$ cat config.mk
export PLATFORM = asap7
export DESIGN_NAME = core_mem_arbiter
export DESIGN_NICKNAME = d
export VERILOG_FILES = /design/src/rtl/core_pkg.sv /design/src/rtl/core_mem_arbiter.sv
export SDC_FILE = /design/constraint.sdc
export NUM_CORES = 1
export LEC_CHECK = 0
export CAP_MARGIN = 20
export CORE_MARGIN = 1
export CORE_UTILIZATION = 52
export CORNER = WC
export DETAILED_ROUTE_END_ITERATION = 10
export DONT_BUFFER_PORTS = 1
export PLACE_DENSITY_LB_ADDON = 0.12
export SYNTH_ARGS = -nofsm -noshare
export SYNTH_HDL_FRONTEND = slang
export SYNTH_SLANG_ARGS = --single-unit
export TNS_END_PERCENT = 30
$ cat constraint.sdc
# times in ps, capacitances in fF
create_clock -name i_clk -period 737 [get_ports i_clk]
set_clock_uncertainty 10 [all_clocks]
set_input_delay 36.85 -clock i_clk [delete_from_list [all_inputs] [get_ports i_clk]]
set_output_delay 36.85 -clock i_clk [all_outputs]
set_load 3 [all_outputs]
$ cat src/rtl/core_pkg.sv
// Shared core types: machine word and the memory-arbiter owner/state/request types.
package core_pkg;

   localparam int unsigned WORD_W = 32;
   localparam int unsigned STRB_W = WORD_W / 8;

   typedef logic [WORD_W-1:0] word_t;

   typedef enum logic {
      MEM_OWNER_IF,
      MEM_OWNER_LS
   } mem_owner_e;

   typedef enum logic [1:0] {
      MEM_ARB_IDLE,
      MEM_ARB_REQ,
      MEM_ARB_WAIT_RSP
   } mem_arb_state_e;

   typedef struct packed {
      word_t              addr;
      logic               wen;
      word_t              wdata;
      logic [STRB_W-1:0]  wstrb;
   } mem_req_s;

endpackage

$ cat src/rtl/core_mem_arbiter.sv
// Arbitrates the single memory port between instruction fetch and load/store,
// holding one outstanding transaction and steering its response to the owner.
module core_mem_arbiter
   import core_pkg::*;
#(
   parameter bit LS_PRIORITY = 1'b0
) (
   input  logic               i_clk,
   input  logic               i_rst,
   input  logic               i_if_req_valid,
   output logic               o_if_req_ready,
   input  word_t              i_if_addr,
   input  logic               i_if_flush,
   output logic               o_if_rsp_valid,
   output word_t              o_if_rsp_data,
   output logic               o_if_rsp_err,
   input  logic               i_ls_req_valid,
   output logic               o_ls_req_ready,
   input  word_t              i_ls_addr,
   input  logic               i_ls_wen,
   input  word_t              i_ls_wdata,
   input  logic [STRB_W-1:0]  i_ls_wstrb,
   output logic               o_ls_rsp_valid,
   output word_t              o_ls_rsp_rdata,
   output logic               o_ls_rsp_err,
   output logic               o_mem_req_valid,
   input  logic               i_mem_req_ready,
   output word_t              o_mem_addr,
   output logic               o_mem_wen,
   output word_t              o_mem_wdata,
   output logic [STRB_W-1:0]  o_mem_wstrb,
   input  logic               i_mem_rsp_valid,
   input  word_t              i_mem_rsp_rdata,
   input  logic               i_mem_rsp_err
);

   mem_arb_state_e state_q, state_d;
   mem_owner_e     owner_q, owner_d;
   mem_owner_e     last_grant_q, last_grant_d;
   logic           drop_q, drop_d;
   mem_req_s       req_q, req_d;
   logic           mem_req_valid_q, mem_req_valid_d;
   logic           if_rsp_valid_q, if_rsp_valid_d;
   word_t          if_rsp_data_q, if_rsp_data_d;
   logic           if_rsp_err_q, if_rsp_err_d;
   logic           ls_rsp_valid_q, ls_rsp_valid_d;
   word_t          ls_rsp_rdata_q, ls_rsp_rdata_d;
   logic           ls_rsp_err_q, ls_rsp_err_d;

   logic           if_eligible_c;
   logic           grant_valid_c;
   mem_owner_e     grant_c;
   logic           if_flush_hit_c;

   // Grant: a flushing fetch is never eligible; contention resolved by priority or alternation.
   always_comb begin
      if_eligible_c = i_if_req_valid && !i_if_flush;
      grant_valid_c = 1'b0;
      grant_c       = MEM_OWNER_IF;
      if ((state_q == MEM_ARB_IDLE) && !i_rst) begin
         if (if_eligible_c && i_ls_req_valid) begin
            grant_valid_c = 1'b1;
            grant_c       = (LS_PRIORITY || (last_grant_q == MEM_OWNER_IF)) ? MEM_OWNER_LS
                                                                           : MEM_OWNER_IF;
         end else if (i_ls_req_valid) begin
            grant_valid_c = 1'b1;
            grant_c       = MEM_OWNER_LS;
         end else if (if_eligible_c) begin
            grant_valid_c = 1'b1;
            grant_c       = MEM_OWNER_IF;
         end
      end
   end

   assign o_if_req_ready = grant_valid_c && (grant_c == MEM_OWNER_IF);
   assign o_ls_req_ready = grant_valid_c && (grant_c == MEM_OWNER_LS);
   assign if_flush_hit_c = i_if_flush && (owner_q == MEM_OWNER_IF);

   always_comb begin
      state_d         = state_q;
      owner_d         = owner_q;
      last_grant_d    = last_grant_q;
      drop_d          = drop_q;
      req_d           = req_q;
      mem_req_valid_d = mem_req_valid_q;
      if_rsp_valid_d  = 1'b0;
      if_rsp_data_d   = if_rsp_data_q;
      if_rsp_err_d    = if_rsp_err_q;
      ls_rsp_valid_d  = 1'b0;
      ls_rsp_rdata_d  = ls_rsp_rdata_q;
      ls_rsp_err_d    = ls_rsp_err_q;

      case (state_q)
         MEM_ARB_IDLE: begin
            drop_d = 1'b0;
            if (grant_valid_c) begin
               owner_d         = grant_c;
               last_grant_d    = grant_c;
               mem_req_valid_d = 1'b1;
               state_d         = MEM_ARB_REQ;
               if (grant_c == MEM_OWNER_LS) begin
                  req_d.addr  = i_ls_addr;
                  req_d.wen   = i_ls_wen;
                  req_d.wdata = i_ls_wdata;
                  req_d.wstrb = i_ls_wstrb;
               end else begin
                  req_d.addr  = i_if_addr;
                  req_d.wen   = 1'b0;
                  req_d.wdata = '0;
                  req_d.wstrb = '0;
               end
            end
         end

         MEM_ARB_REQ: begin
            if (if_flush_hit_c) begin
               drop_d = 1'b1;
            end
            if (i_mem_req_ready) begin
               mem_req_valid_d = 1'b0;
               state_d         = MEM_ARB_WAIT_RSP;
            end
         end

         MEM_ARB_WAIT_RSP: begin
            if (i_mem_rsp_valid) begin
               state_d = MEM_ARB_IDLE;
               drop_d  = 1'b0;
               if (owner_q == MEM_OWNER_LS) begin
                  ls_rsp_valid_d = 1'b1;
                  ls_rsp_rdata_d = i_mem_rsp_rdata;
                  ls_rsp_err_d   = i_mem_rsp_err;
               end else if (!(drop_q || i_if_flush)) begin
                  // A flush landing with the response kills it as well.
                  if_rsp_valid_d = 1'b1;
                  if_rsp_data_d  = i_mem_rsp_rdata;
                  if_rsp_err_d   = i_mem_rsp_err;
               end
            end else if (if_flush_hit_c) begin
               drop_d = 1'b1;
            end
         end

         default: begin
            state_d         = MEM_ARB_IDLE;
            mem_req_valid_d = 1'b0;
         end
      endcase
   end

   always_ff @(posedge i_clk or posedge i_rst) begin
      if (i_rst) begin
         state_q         <= MEM_ARB_IDLE;
         owner_q         <= MEM_OWNER_IF;
         last_grant_q    <= MEM_OWNER_IF;
         drop_q          <= 1'b0;
         req_q           <= '0;
         mem_req_valid_q <= 1'b0;
         if_rsp_valid_q  <= 1'b0;
         if_rsp_data_q   <= '0;
         if_rsp_err_q    <= 1'b0;
         ls_rsp_valid_q  <= 1'b0;
         ls_rsp_rdata_q  <= '0;
         ls_rsp_err_q    <= 1'b0;
      end else begin
         state_q         <= state_d;
         owner_q         <= owner_d;
         last_grant_q    <= last_grant_d;
         drop_q          <= drop_d;
         req_q           <= req_d;
         mem_req_valid_q <= mem_req_valid_d;
         if_rsp_valid_q  <= if_rsp_valid_d;
         if_rsp_data_q   <= if_rsp_data_d;
         if_rsp_err_q    <= if_rsp_err_d;
         ls_rsp_valid_q  <= ls_rsp_valid_d;
         ls_rsp_rdata_q  <= ls_rsp_rdata_d;
         ls_rsp_err_q    <= ls_rsp_err_d;
      end
   end

   assign o_mem_req_valid = mem_req_valid_q;
   assign o_mem_addr      = req_q.addr;
   assign o_mem_wen       = req_q.wen;
   assign o_mem_wdata     = req_q.wdata;
   assign o_mem_wstrb     = req_q.wstrb;
   assign o_if_rsp_valid  = if_rsp_valid_q;
   assign o_if_rsp_data   = if_rsp_data_q;
   assign o_if_rsp_err    = if_rsp_err_q;
   assign o_ls_rsp_valid  = ls_rsp_valid_q;
   assign o_ls_rsp_rdata  = ls_rsp_rdata_q;
   assign o_ls_rsp_err    = ls_rsp_err_q;

endmodule

# Word-level counts from Yosys, hierarchy flattened
# Cells that the tools add are included.
dict set report totals {
  reg_bits 142
  latch_bits 0
  mem_bits_rw 0
  mem_bits_ro 0
  input_bits 141
  output_inout_bits 140
  elab_cells 65
  n_memories 0
}
dict set report classes {
  add_sub_neg 0
  multipliers 0
  div_mod_pow 0
  magnitude_cmp 0
  n_eq_ne 5
  shift 0
  mux 26
  bitwise_logic 4
  n_reduce_logical 16
}
# cell n
set op_table {}
lappend op_table {{2-to-1 mux 69 bit} 1}
lappend op_table {{2-to-1 mux 1 bit} 19}
lappend op_table {{AND reduction 3 bit} 3}
lappend op_table {{logical AND 1 bit} 6}
lappend op_table {{2-to-1 mux 2 bit} 3}
lappend op_table {{inequality test 2 bit (second input constant)} 3}
lappend op_table {{case mux 1 bit (3 select lines)} 2}
lappend op_table {{case mux 2 bit (3 select lines)} 1}
lappend op_table {{NOT 1 bit} 4}
lappend op_table {{AND reduction 4 bit} 1}
lappend op_table {{nonzero test 3 bit} 1}
lappend op_table {{== test 2 x 1 -> 1 bit (second input constant)} 1}
lappend op_table {{== test 2 bit (second input constant)} 1}
lappend op_table {{logical NOT 1 bit} 2}
lappend op_table {{logical NOT 2 bit} 1}
lappend op_table {{AND reduction 2 bit} 1}
lappend op_table {{logical OR 1 bit} 1}

# Longest topological paths before layout
# Gate-level depths: netlist of the first run.
dict set report depth {
  ltp_word 8
  depth_mapped 7
}

# Worst setup path before layout of the first run
# No wires, ideal clock.
dict set report synth_path {
  path_type {input-to-output}
  start {input port i_rst}
  end {output port o_if_req_ready}
  arrival_time_ps 467.3
  slack_ps 222.8
  cell_stages 7
  path_buffers 3
  path_cell_list {INVx4 NAND2x2 BUFx6f BUFx6f OR3x2 BUFx6f NOR2x1}
}
dict set report synth_between {
  elab_chain_cells 5
  word_cells_on_any_way 6
}
# item line_no
set synth_rtl {}
lappend synth_rtl {{from (decl)} core_mem_arbiter.sv:9} ;# input logic i_rst,
lappend synth_rtl {{logical NOT 1 bit (no source line) *} -}
lappend synth_rtl {{logical AND 1 bit *} core_mem_arbiter.sv:60} ;# if ((state_q == MEM_ARB_IDLE) && !i_rst) begin
lappend synth_rtl {{2-to-1 mux 1 bit} core_mem_arbiter.sv:60}
lappend synth_rtl {{NOT 1 bit} core_mem_arbiter.sv:75} ;# assign o_if_req_ready = grant_valid_c && (grant_c == MEM_OWNER_IF);
lappend synth_rtl {{logical AND 1 bit *} core_mem_arbiter.sv:75}
lappend synth_rtl {{to (decl)} core_mem_arbiter.sv:11} ;# output logic o_if_req_ready,
# Mark *: on every way between the ends. The rest lies on a longest branch, timed or not.

# Worst setup path after layout of the first run
dict set report layout_path {
  start {register state_q[1]}
  end {register req_q, in the netlist o_mem_addr[14]}
}
dict set report layout_between {
  elab_chain_cells 4
  word_cells_on_any_way 6
}
# item line_no
set layout_rtl {}
lappend layout_rtl {{from (decl)} core_mem_arbiter.sv:37} ;# mem_arb_state_e state_q, state_d;
lappend layout_rtl {{from (signal assigned)} core_mem_arbiter.sv:166} ;# state_q <= state_d;
lappend layout_rtl {{logical NOT 2 bit *} {core_mem_arbiter.sv:60, core_mem_arbiter.sv:93}}
lappend layout_rtl {{logical AND 1 bit} core_mem_arbiter.sv:60}
lappend layout_rtl {{2-to-1 mux 1 bit} core_mem_arbiter.sv:60}
lappend layout_rtl {{2-to-1 mux 69 bit / AND reduction 2 bit (equally long branches)} -}
lappend layout_rtl {{to (signal assigned)} core_mem_arbiter.sv:170} ;# req_q <= req_d;
lappend layout_rtl {{to (decl)} core_mem_arbiter.sv:41} ;# mem_req_s req_q, req_d;
# Marked as above.
# A chain may end at the register's enable or synchronous reset.

==> results of run 1 <==
-- power breakdown --
| group | switching [mW] | internal (mW) |
|---|---|---|
| Sequential | 0.0276 | 0.305 |
| Clock | 0.0722 | 0.0899 |
| Combinational | 0.239 | 0.186 |
-- routing by layer --
metal / vias up / wire length [um] / track usage, % / share of wire (%)
M7: - / 0 / 0 / 0
M6: 0 / 0 / 0 / 0
M5: 2 / 198 / 4.47 / 7.4
M4: 208 / 405 / 5.59 / 15
M3: 841 / 1300 / 21.7 / 49
M2: 4480 / 774 / 22.8 / 29
M1: 3014 / - / - / -
-- worst paths after layout --
kind,from,endpoint,depth (start not counted)
max reg2reg,state_q[1]$_DFFE_PP0P_,o_mem_addr[14]$_DFFE_PP0P_,6
max in group asynchronous,i_rst,o_if_rsp_data[25]$_DFFE_PP0P_,5
min reg2reg,o_ls_rsp_rdata[14]$_DFFE_PP0P_,o_ls_rsp_rdata[14]$_DFFE_PP0P_,2
min,i_mem_rsp_rdata[24],o_ls_rsp_rdata[24]$_DFFE_PP0P_,3
min in group asynchronous,i_rst,o_mem_wdata[10]$_DFFE_PP0P_,5
max,state_q[1]$_DFFE_PP0P_,o_mem_addr[14]$_DFFE_PP0P_,6
-- worst min-delay path, delay by kind of cell --
family                 cells  cell delay (ps)
buffers and inverters      1               26
AO/OA/AOI/OAI              1               24
AND/OR/NAND/NOR            1               35
-- metrics by stage --
| stage | cell area (um2) | power (mW) | util [%] | setup slack (ps) |
|---|---|---|---|---|
| 2_1_floorplan | 107 | 0.692 | - | 223 |
| 3_3_place_gp | 102 | 0.664 | 53.1 | 169 |
| 3_5_place_dp | 102 | 0.669 | 53.1 | 155 |
| 4_1_cts | 120 | 0.882 | 62.4 | 117 |
| 5_1_grt | 135 | 0.950 | 70.3 | 83.7 |
| 6_report | 135 | 0.922 | 70.3 | 97.1 |
-- cells in the mapped netlist --
library cell,count
AND3x1,2
AND3x2,1
AND4x1,1
AO21x1,37
AO22x2,37
BUFx12f,1
BUFx2,36
BUFx3,6
BUFx4f,3
BUFx6f,38
DFFASRHQNx1,142
INVx1,145
INVx2,4
INVx4,1
NAND2x1,3
NAND2x2,1
NOR2x1,1
NOR3x1,1
OA211x2,33
OA21x2,68
OA31x2,1
OR2x2,33
OR3x1,3
OR3x2,1
OR4x1,1
OR5x1,64
TIEHIx1,1
-- logic make-up after synthesis --
group | count (synthesis)
buffers and inverters | 234
DFF | 142
other | 1
and+or+nand+nor | 112
AOI/OAI and AO/OA | 176
-- state kept, by name (all words and copies together), names as in the netlist, 2 cells and up --
| register | flops |
|---|---|
| state_q | 2 |
| o_mem_wstrb | 4 |
| o_mem_wdata | 32 |
| o_if_rsp_data | 32 |
| o_mem_addr | 32 |
| o_ls_rsp_rdata | 32 |
-- area by class of cell --
| class | count | area, um2 |
|---|---|---|
| fill | 949 | 56.9 |
| inverter | 150 | 6.69 |
| clock buffer | 19 | 3.78 |
| clock inverter | 11 | 1.22 |
| tap | 102 | 2.97 |
| tie | 142 | 6.21 |
| multi-input combinational | 288 | 31.5 |
| sequential | 142 | 53.8 |
| timing repair buffer | 392 | 28.7 |
==> flow_summary.ini, run 1 <==
[power_and_ir_drop]
peakVddDrop_mv = 1.99
p_per_area_nw_per_um2 = 6830
leakagePower_nw = 1260

[final_layout]
antenna_cells = 0
final_common_cell = BUFx2
final_cell_mix = BUFx2, INVx1, DFFASRHQNx1, TIEHIx1, OA21x2
drive_gt1_share_pct = 52.6
finalNetCount = 1274
syn2layout_area_growth_pct = 33.2
layout.cells.non_filler = 1246

[global_route]
grt_max_degree = 78
grt_pass1_wl_mm = 3.53
grt_util_all_layers_pct = 11.0
grt-ovfl-total = 0
grt_pass1_vias = 6946

[clock_network]
cts_num_sinks = 142
htreeDepth = 4
cts_made_buffers = 17
ctsHoldBuffers = 174
clk_pin_slew_ps = 23
cts_tree = done
clock_path_buffers = 2
post_cts.repair.setup_buffers = 0
cts-root-buf = BUFx4
clock_latency_ps = 121

[placement]
gp_congestion = 0.583
portBuffers = 0
dp_hpwl_mm = 1.58
place_inst = 833

[sta]
worst_pin_slew_ps = 272
setup_violations = 0
drv_slew = 0
rsz0062_at_grt = no
hold_viol = 42
hold_slack_ps = -32.5
fmax_mhz = 1560
relSlewSlack_pct = 15.0
tns_ps = 0
fin_crit_sh_pct = 86.8
fin_crit_ps = 640

[worst_setup_path]
crit_arrival_ps = 741
crit_fanout = 39
cp_common_cell = BUFx2
path_buf_inv = 4
crit_family = buffers and inverters
cp_slowest_stage_delay_ps = 134
required_ps = 838
critPathKind = reg2reg
cp_cell_sequence = INVx2 > BUFx2 > NOR3x1 > BUFx2 > OA211x2 > BUFx2
worst_path_max_delay_cell = BUFx2
cp-end-kind = flop
rrSetupSlack_ps = 97
startpoint_type = flop

[logic_synthesis]
syn_avg_cell_area_um2 = 0.152
synth_comb_area_leader = compound AO/OA/AOI/OAI gates
synthSimpleGateAreaFrac_pct = 11.7
synth_warnings = 1
ys_types = 27
synth-compound-area-share_pct = 19.4
synth.yosys.seq_area_share_pct = 53.1
netlist_instances = 665
synth_top_cell_by_area = DFFASRHQNx1
synth_area_leaders = DFFASRHQNx1, OR5x1, OA21x2
synth_top_area_share_pct = 53.1
synth_xor_area_share_pct = 0
synth_area_um2 = 101
synth_fa_ha_area_share_pct = 0
ys_ff_latch = 142

[die]
die_h_um = 16.0
fp.dieW_um = 16.0
ios = 281
rows = 51
dieArea_um2 = 255
initial_utilization_pct = 52.8
coreArea_um2 = 192

[outcome]
violations = negative hold slack
status = finished, violations left

[flow_run]
drv_cap = 0

[route]
wl_per_cell_um = 2.15
wirelength_mm = 2.68
viasPerCell = 6.86
drcViolationCount = 0
ant_nets = 0
drt_iter0_markers = 233
firstDrtPassIters = 5
dr_total_vias = 8545

[hold_path]
hp-class = in2reg
Note: power is estimated with default switching activity, not from simulation.
==> run 2, diff against run 1 <==
--- a/config.mk
+++ b/config.mk
@@ -6,11 +6,14 @@
 export NUM_CORES = 1
 export LEC_CHECK = 0
 export CAP_MARGIN = 20
+export CELL_PAD_IN_SITES_DETAIL_PLACEMENT = 0
+export CELL_PAD_IN_SITES_GLOBAL_PLACEMENT = 2
 export CORE_MARGIN = 1
-export CORE_UTILIZATION = 52
+export CORE_UTILIZATION = 43
 export CORNER = WC
 export DETAILED_ROUTE_END_ITERATION = 10
 export DONT_BUFFER_PORTS = 1
+export GPL_ROUTABILITY_DRIVEN = 0
 export PLACE_DENSITY_LB_ADDON = 0.12
 export SYNTH_ARGS = -nofsm -noshare
 export SYNTH_HDL_FRONTEND = slang
==> run 2 against run 1 <==
The run still ends with negative hold slack unresolved. Largest cell class unchanged. Total power up 0.55%. Largest power group unchanged. Sequential share of layout area fell by 0.40 points. Final cell count up 1.4%.
==> flow_summary.ini, run 2 (synthesis results as in run 1) <==
[sta]
fin_crit_ps = 648
hold_slack_ps = -33.2
hold_viol = 38
drv_slew = 0
rsz0062_at_grt = no
fin_crit_sh_pct = 87.9
relSlewSlack_pct = 17.2
worst_pin_slew_ps = 265
fmax_mhz = 1540
setup_violations = 0
tns_ps = 0

[clock_network]
ctsHoldBuffers = 176
cts_made_buffers = 17
post_cts.repair.setup_buffers = 0
clock_latency_ps = 121
clk_pin_slew_ps = 23
cts_tree = done
htreeDepth = 4
clock_path_buffers = 2
cts-root-buf = BUFx4
cts_num_sinks = 142

[outcome]
status = finished, violations left
violations = negative hold slack

[final_layout]
final_common_cell = BUFx2
layout.cells.non_filler = 1263
drive_gt1_share_pct = 52.9
antenna_cells = 0
final_cell_mix = BUFx2, INVx1, DFFASRHQNx1, TIEHIx1, OA21x2
design_area_um2 = 136
finalNetCount = 1279
syn2layout_area_growth_pct = 34.5

[placement]
placed_cell_area_um2 = 102
place_inst = 844
dp_hpwl_mm = 1.65
portBuffers = 0

[route]
wl_per_cell_um = 2.14
firstDrtPassIters = 4
ant_nets = 0
dr_total_vias = 8406
wirelength_mm = 2.70
drt_iter0_markers = 175
viasPerCell = 6.66
drcViolationCount = 0

[die]
die_h_um = 17.4
rows = 56
ios = 281
initial_utilization_pct = 43.9
fp.dieW_um = 17.4
coreArea_um2 = 231
dieArea_um2 = 301

[global_route]
grt_util_all_layers_pct = 9.84
grt-ovfl-total = 0
grt.m3_usage_pct = 19.3
grt_max_degree = 78
grt.m4_usage_pct = 4.50
grt_util_m2_pct = 20.9
grt_pass1_vias = 7036
top_usage_layer = M2
grt_pass1_wl_mm = 3.77

[hold_path]
hp-class = in2reg
hold_depth = 3
min_from = i_mem_rsp_rdata[29]

[power_and_ir_drop]
p_per_area_nw_per_um2 = 6800
peakVddDrop_mv = 2.39
leakagePower_nw = 1270

[worst_setup_path]
critPathKind = reg2out
crit_fanout = 40
r2r_start = last_grant_q$_DFFE_PP0P_
rrSetupSlack_ps = 158
crit_arrival_ps = 601
worstSetupStartpoint = state_q[1]$_DFFE_PP0P_
startpoint_type = flop
ff2ff_path_depth = 5
cp-end-kind = output pin
required_ps = 690

[flow_run]
drv_cap = 0
==> run 2: cell type report <==
cell class	count	area, um2
tap	112	3.27
fill	1198	94.8
clock inverter	12	1.85
clock buffer	20	3.82
multi-input combinational	288	31.5
tie	142	6.21
inverter	150	6.69
timing repair buffer	397	29.1
sequential	142	53.8
==> run 2: final timing paths <==
check / endpoint
min in group asynchronous: o_mem_wdata[11]$_DFFE_PP0P_
worst max-delay path: o_if_req_ready
max in group asynchronous: o_if_rsp_data[20]$_DFFE_PP0P_
worst max register to register: o_mem_wdata[23]$_DFFE_PP0P_
worst min register to register: o_ls_rsp_rdata[12]$_DFFE_PP0P_
worst min-delay path: o_ls_rsp_rdata[29]$_DFFE_PP0P_
==> run 2: stage by stage <==
stage | hold WS, ps | total power [mW] | utilization, % | setup WS (ps)
2_1_floorplan | 37.8 | 0.692 | - | 223
3_3_place_gp | 38.1 | 0.668 | 44.3 | 210
3_5_place_dp | 38.3 | 0.670 | 44.3 | 205
4_1_cts | -45.3 | 0.891 | 52.3 | 96.8
5_1_grt | -39.4 | 0.958 | 59.0 | 58.7
6_report | -33.2 | 0.927 | 59.0 | 88.9
==> run 2: power by group <==
group	internal (mW)	switching [mW]
combinational	0.187	0.238
clock	0.0918	0.0776
sequential	0.305	0.0263
total	0.584	0.342
==> run 2: worst max-delay path, cell delays in order, from the launching register on <==
cell and delay (ps):
DFFASRHQNx1 121, INVx2 35, BUFx2 94, OR3x2 133, NOR2x1 77
==> run 2: per-layer routing <==
metal	wire, um	part of all wire [%]
M3	1350	50
M5	149	5.5
M7	0	0
M2	852	32
M4	344	13
M6	0	0
==> run 3, diff against run 2 <==
--- a/config.mk
+++ b/config.mk
@@ -15,6 +15,7 @@
 export DONT_BUFFER_PORTS = 1
 export GPL_ROUTABILITY_DRIVEN = 0
 export PLACE_DENSITY_LB_ADDON = 0.12
+export REMOVE_ABC_BUFFERS = 1
 export SYNTH_ARGS = -nofsm -noshare
 export SYNTH_HDL_FRONTEND = slang
 export SYNTH_SLANG_ARGS = --single-unit
==> run 3 against run 2 <==
The flow still finishes with violations (negative hold slack). Cell area barely moved. Flip-flop and latch count unchanged. Non-clock buffer count grew 1. Routed wire length is 1.3% lower. Combinational power is essentially flat. Sequential share of layout area is essentially flat. First-iteration DRC count is 24% higher. Critical path depth shrank 1. Critical endpoint unchanged.
==> flow_summary.ini, run 3 (synthesis results as in run 1) <==
[placement]
place_inst = 844
portBuffers = 0
dp_hpwl_mm = 1.64

[route]
wl_m2_um = 845
wl_m4_um = 362
firstDrtPassIters = 3
ant_nets = 0
dr_total_vias = 8372
wl_per_cell_um = 2.11
viasPerCell = 6.62
drcViolationCount = 0
wl_m3_mm = 1.30
wirelength_mm = 2.66
drt_iter0_markers = 217

[outcome]
violations = negative hold slack
status = finished, violations left

[final_layout]
syn2layout_area_growth_pct = 34.5
layout.cells.non_filler = 1264
final_common_cell = BUFx2
finalNetCount = 1280
final_cell_mix = BUFx2, INVx1, DFFASRHQNx1, TIEHIx1, OA21x2
antenna_cells = 0
drive_gt1_share_pct = 53.0

[worst_setup_path]
crit_arrival_ps = 585
crit_fanout = 40
required_ps = 690
startpoint_type = flop
critPathKind = reg2out
cp-end-kind = output pin

[sta]
rsz0062_at_grt = no
tns_ps = 0
worst_pin_slew_ps = 225
drv_slew = 0
fin_crit_sh_pct = 85.8
hold_slack_ps = -20.2
relSlewSlack_pct = 29.7
hold_viol = 36
setup_violations = 0
fin_crit_ps = 632
fmax_mhz = 1580

[global_route]
grt_pass1_vias = 6914
grt_pass1_wl_mm = 3.71
grt-ovfl-total = 0
grt_util_all_layers_pct = 9.70
grt_max_degree = 84

[die]
dieArea_um2 = 301
ios = 281
initial_utilization_pct = 43.9
rows = 56
fp.dieW_um = 17.4
die_h_um = 17.4
coreArea_um2 = 231

[flow_run]
drv_cap = 0

[clock_network]
htreeDepth = 4
clk_pin_slew_ps = 24
clock_path_buffers = 2
cts_tree = done
cts_made_buffers = 17
cts_num_sinks = 142
cts-root-buf = BUFx4
clock_latency_ps = 123

[hold_path]
hp-class = in2reg

[power_and_ir_drop]
peakVddDrop_mv = 2.15
p_per_area_nw_per_um2 = 6790
leakagePower_nw = 1270
run 3: stage by stage:
step	power (mW)	worst slack [ps]	cell area (um2)	util, %	hold slack (ps)
floorplan	0.627	50.7	98.2	-	37.8
global placement	0.668	206	102	44.3	21.1
detailed placement	0.670	204	102	44.3	21.6
CTS	0.891	106	121	52.3	-47.4
global route	0.957	74.6	136	59.0	-25.7
finish	0.925	105	136	59.0	-20.2
run 3: worst paths after layout:
path / startpoint / to / slack, ps / depth (start not counted)
setup / recovery: state_q[0]$_DFFE_PP0P_ / o_if_req_ready / 105 / 3
hold / removal: i_mem_req_ready / o_mem_req_valid$_DFFE_PP0P_ / -20 / 4
setup reg to reg: last_grant_q$_DFFE_PP0P_ / o_mem_wdata[31]$_DFFE_PP0P_ / 165 / 5
hold reg to reg: o_ls_rsp_rdata[6]$_DFFE_PP0P_ / o_ls_rsp_rdata[6]$_DFFE_PP0P_ / 115 / 2
max in group asynchronous: i_rst / o_mem_addr[14]$_DFFE_PP0P_ / 626 / 4
min in group asynchronous: i_rst / o_ls_rsp_rdata[30]$_DFFE_PP0P_ / 11 / 4
run 3: cell type report:
class	count	area, um2
Clock buffer	19	3.72
Multi-Input combinational cell	288	31.5
Inverter	150	6.69
Tie cell	142	6.21
Tap cell	112	3.27
Timing Repair Buffer	398	29.2
Fill cell	1190	94.8
Clock inverter	13	1.91
Sequential cell	142	53.8
run 3: routing by layer:
metal | GRT usage (%) | vias to the layer above | part of all wire [%]
M3 | 18.7 | 696 | 49
M6 | 0 | 0 | 0
M5 | 3.73 | 0 | 5.7
M7 | 0 | - | 0
M4 | 5.38 | 189 | 14
M1 | - | 3028 | -
M2 | 20.2 | 4459 | 32
run 3: power breakdown:
group	internal (mW)	total [mW]	switching (mW)	leakage, nW
clock network	0.0903	0.168	0.0779	97.5
logic	0.187	0.425	0.237	827
registers	0.305	0.332	0.0267	342
total	0.582	0.925	0.342	1270
run 3: worst max-delay path: stages, from the launching register on:
cell and delay, ps:
DFFASRHQNx1 135, NAND2x2 103, OR3x2 138, NOR2x1 78
run 3: what timing repair did:
action,4_1_cts,5_1_grt
gates resized for setup,0,0
hold endpoints to repair,254,111
setup buffers,0,0
hold buffers,177,211
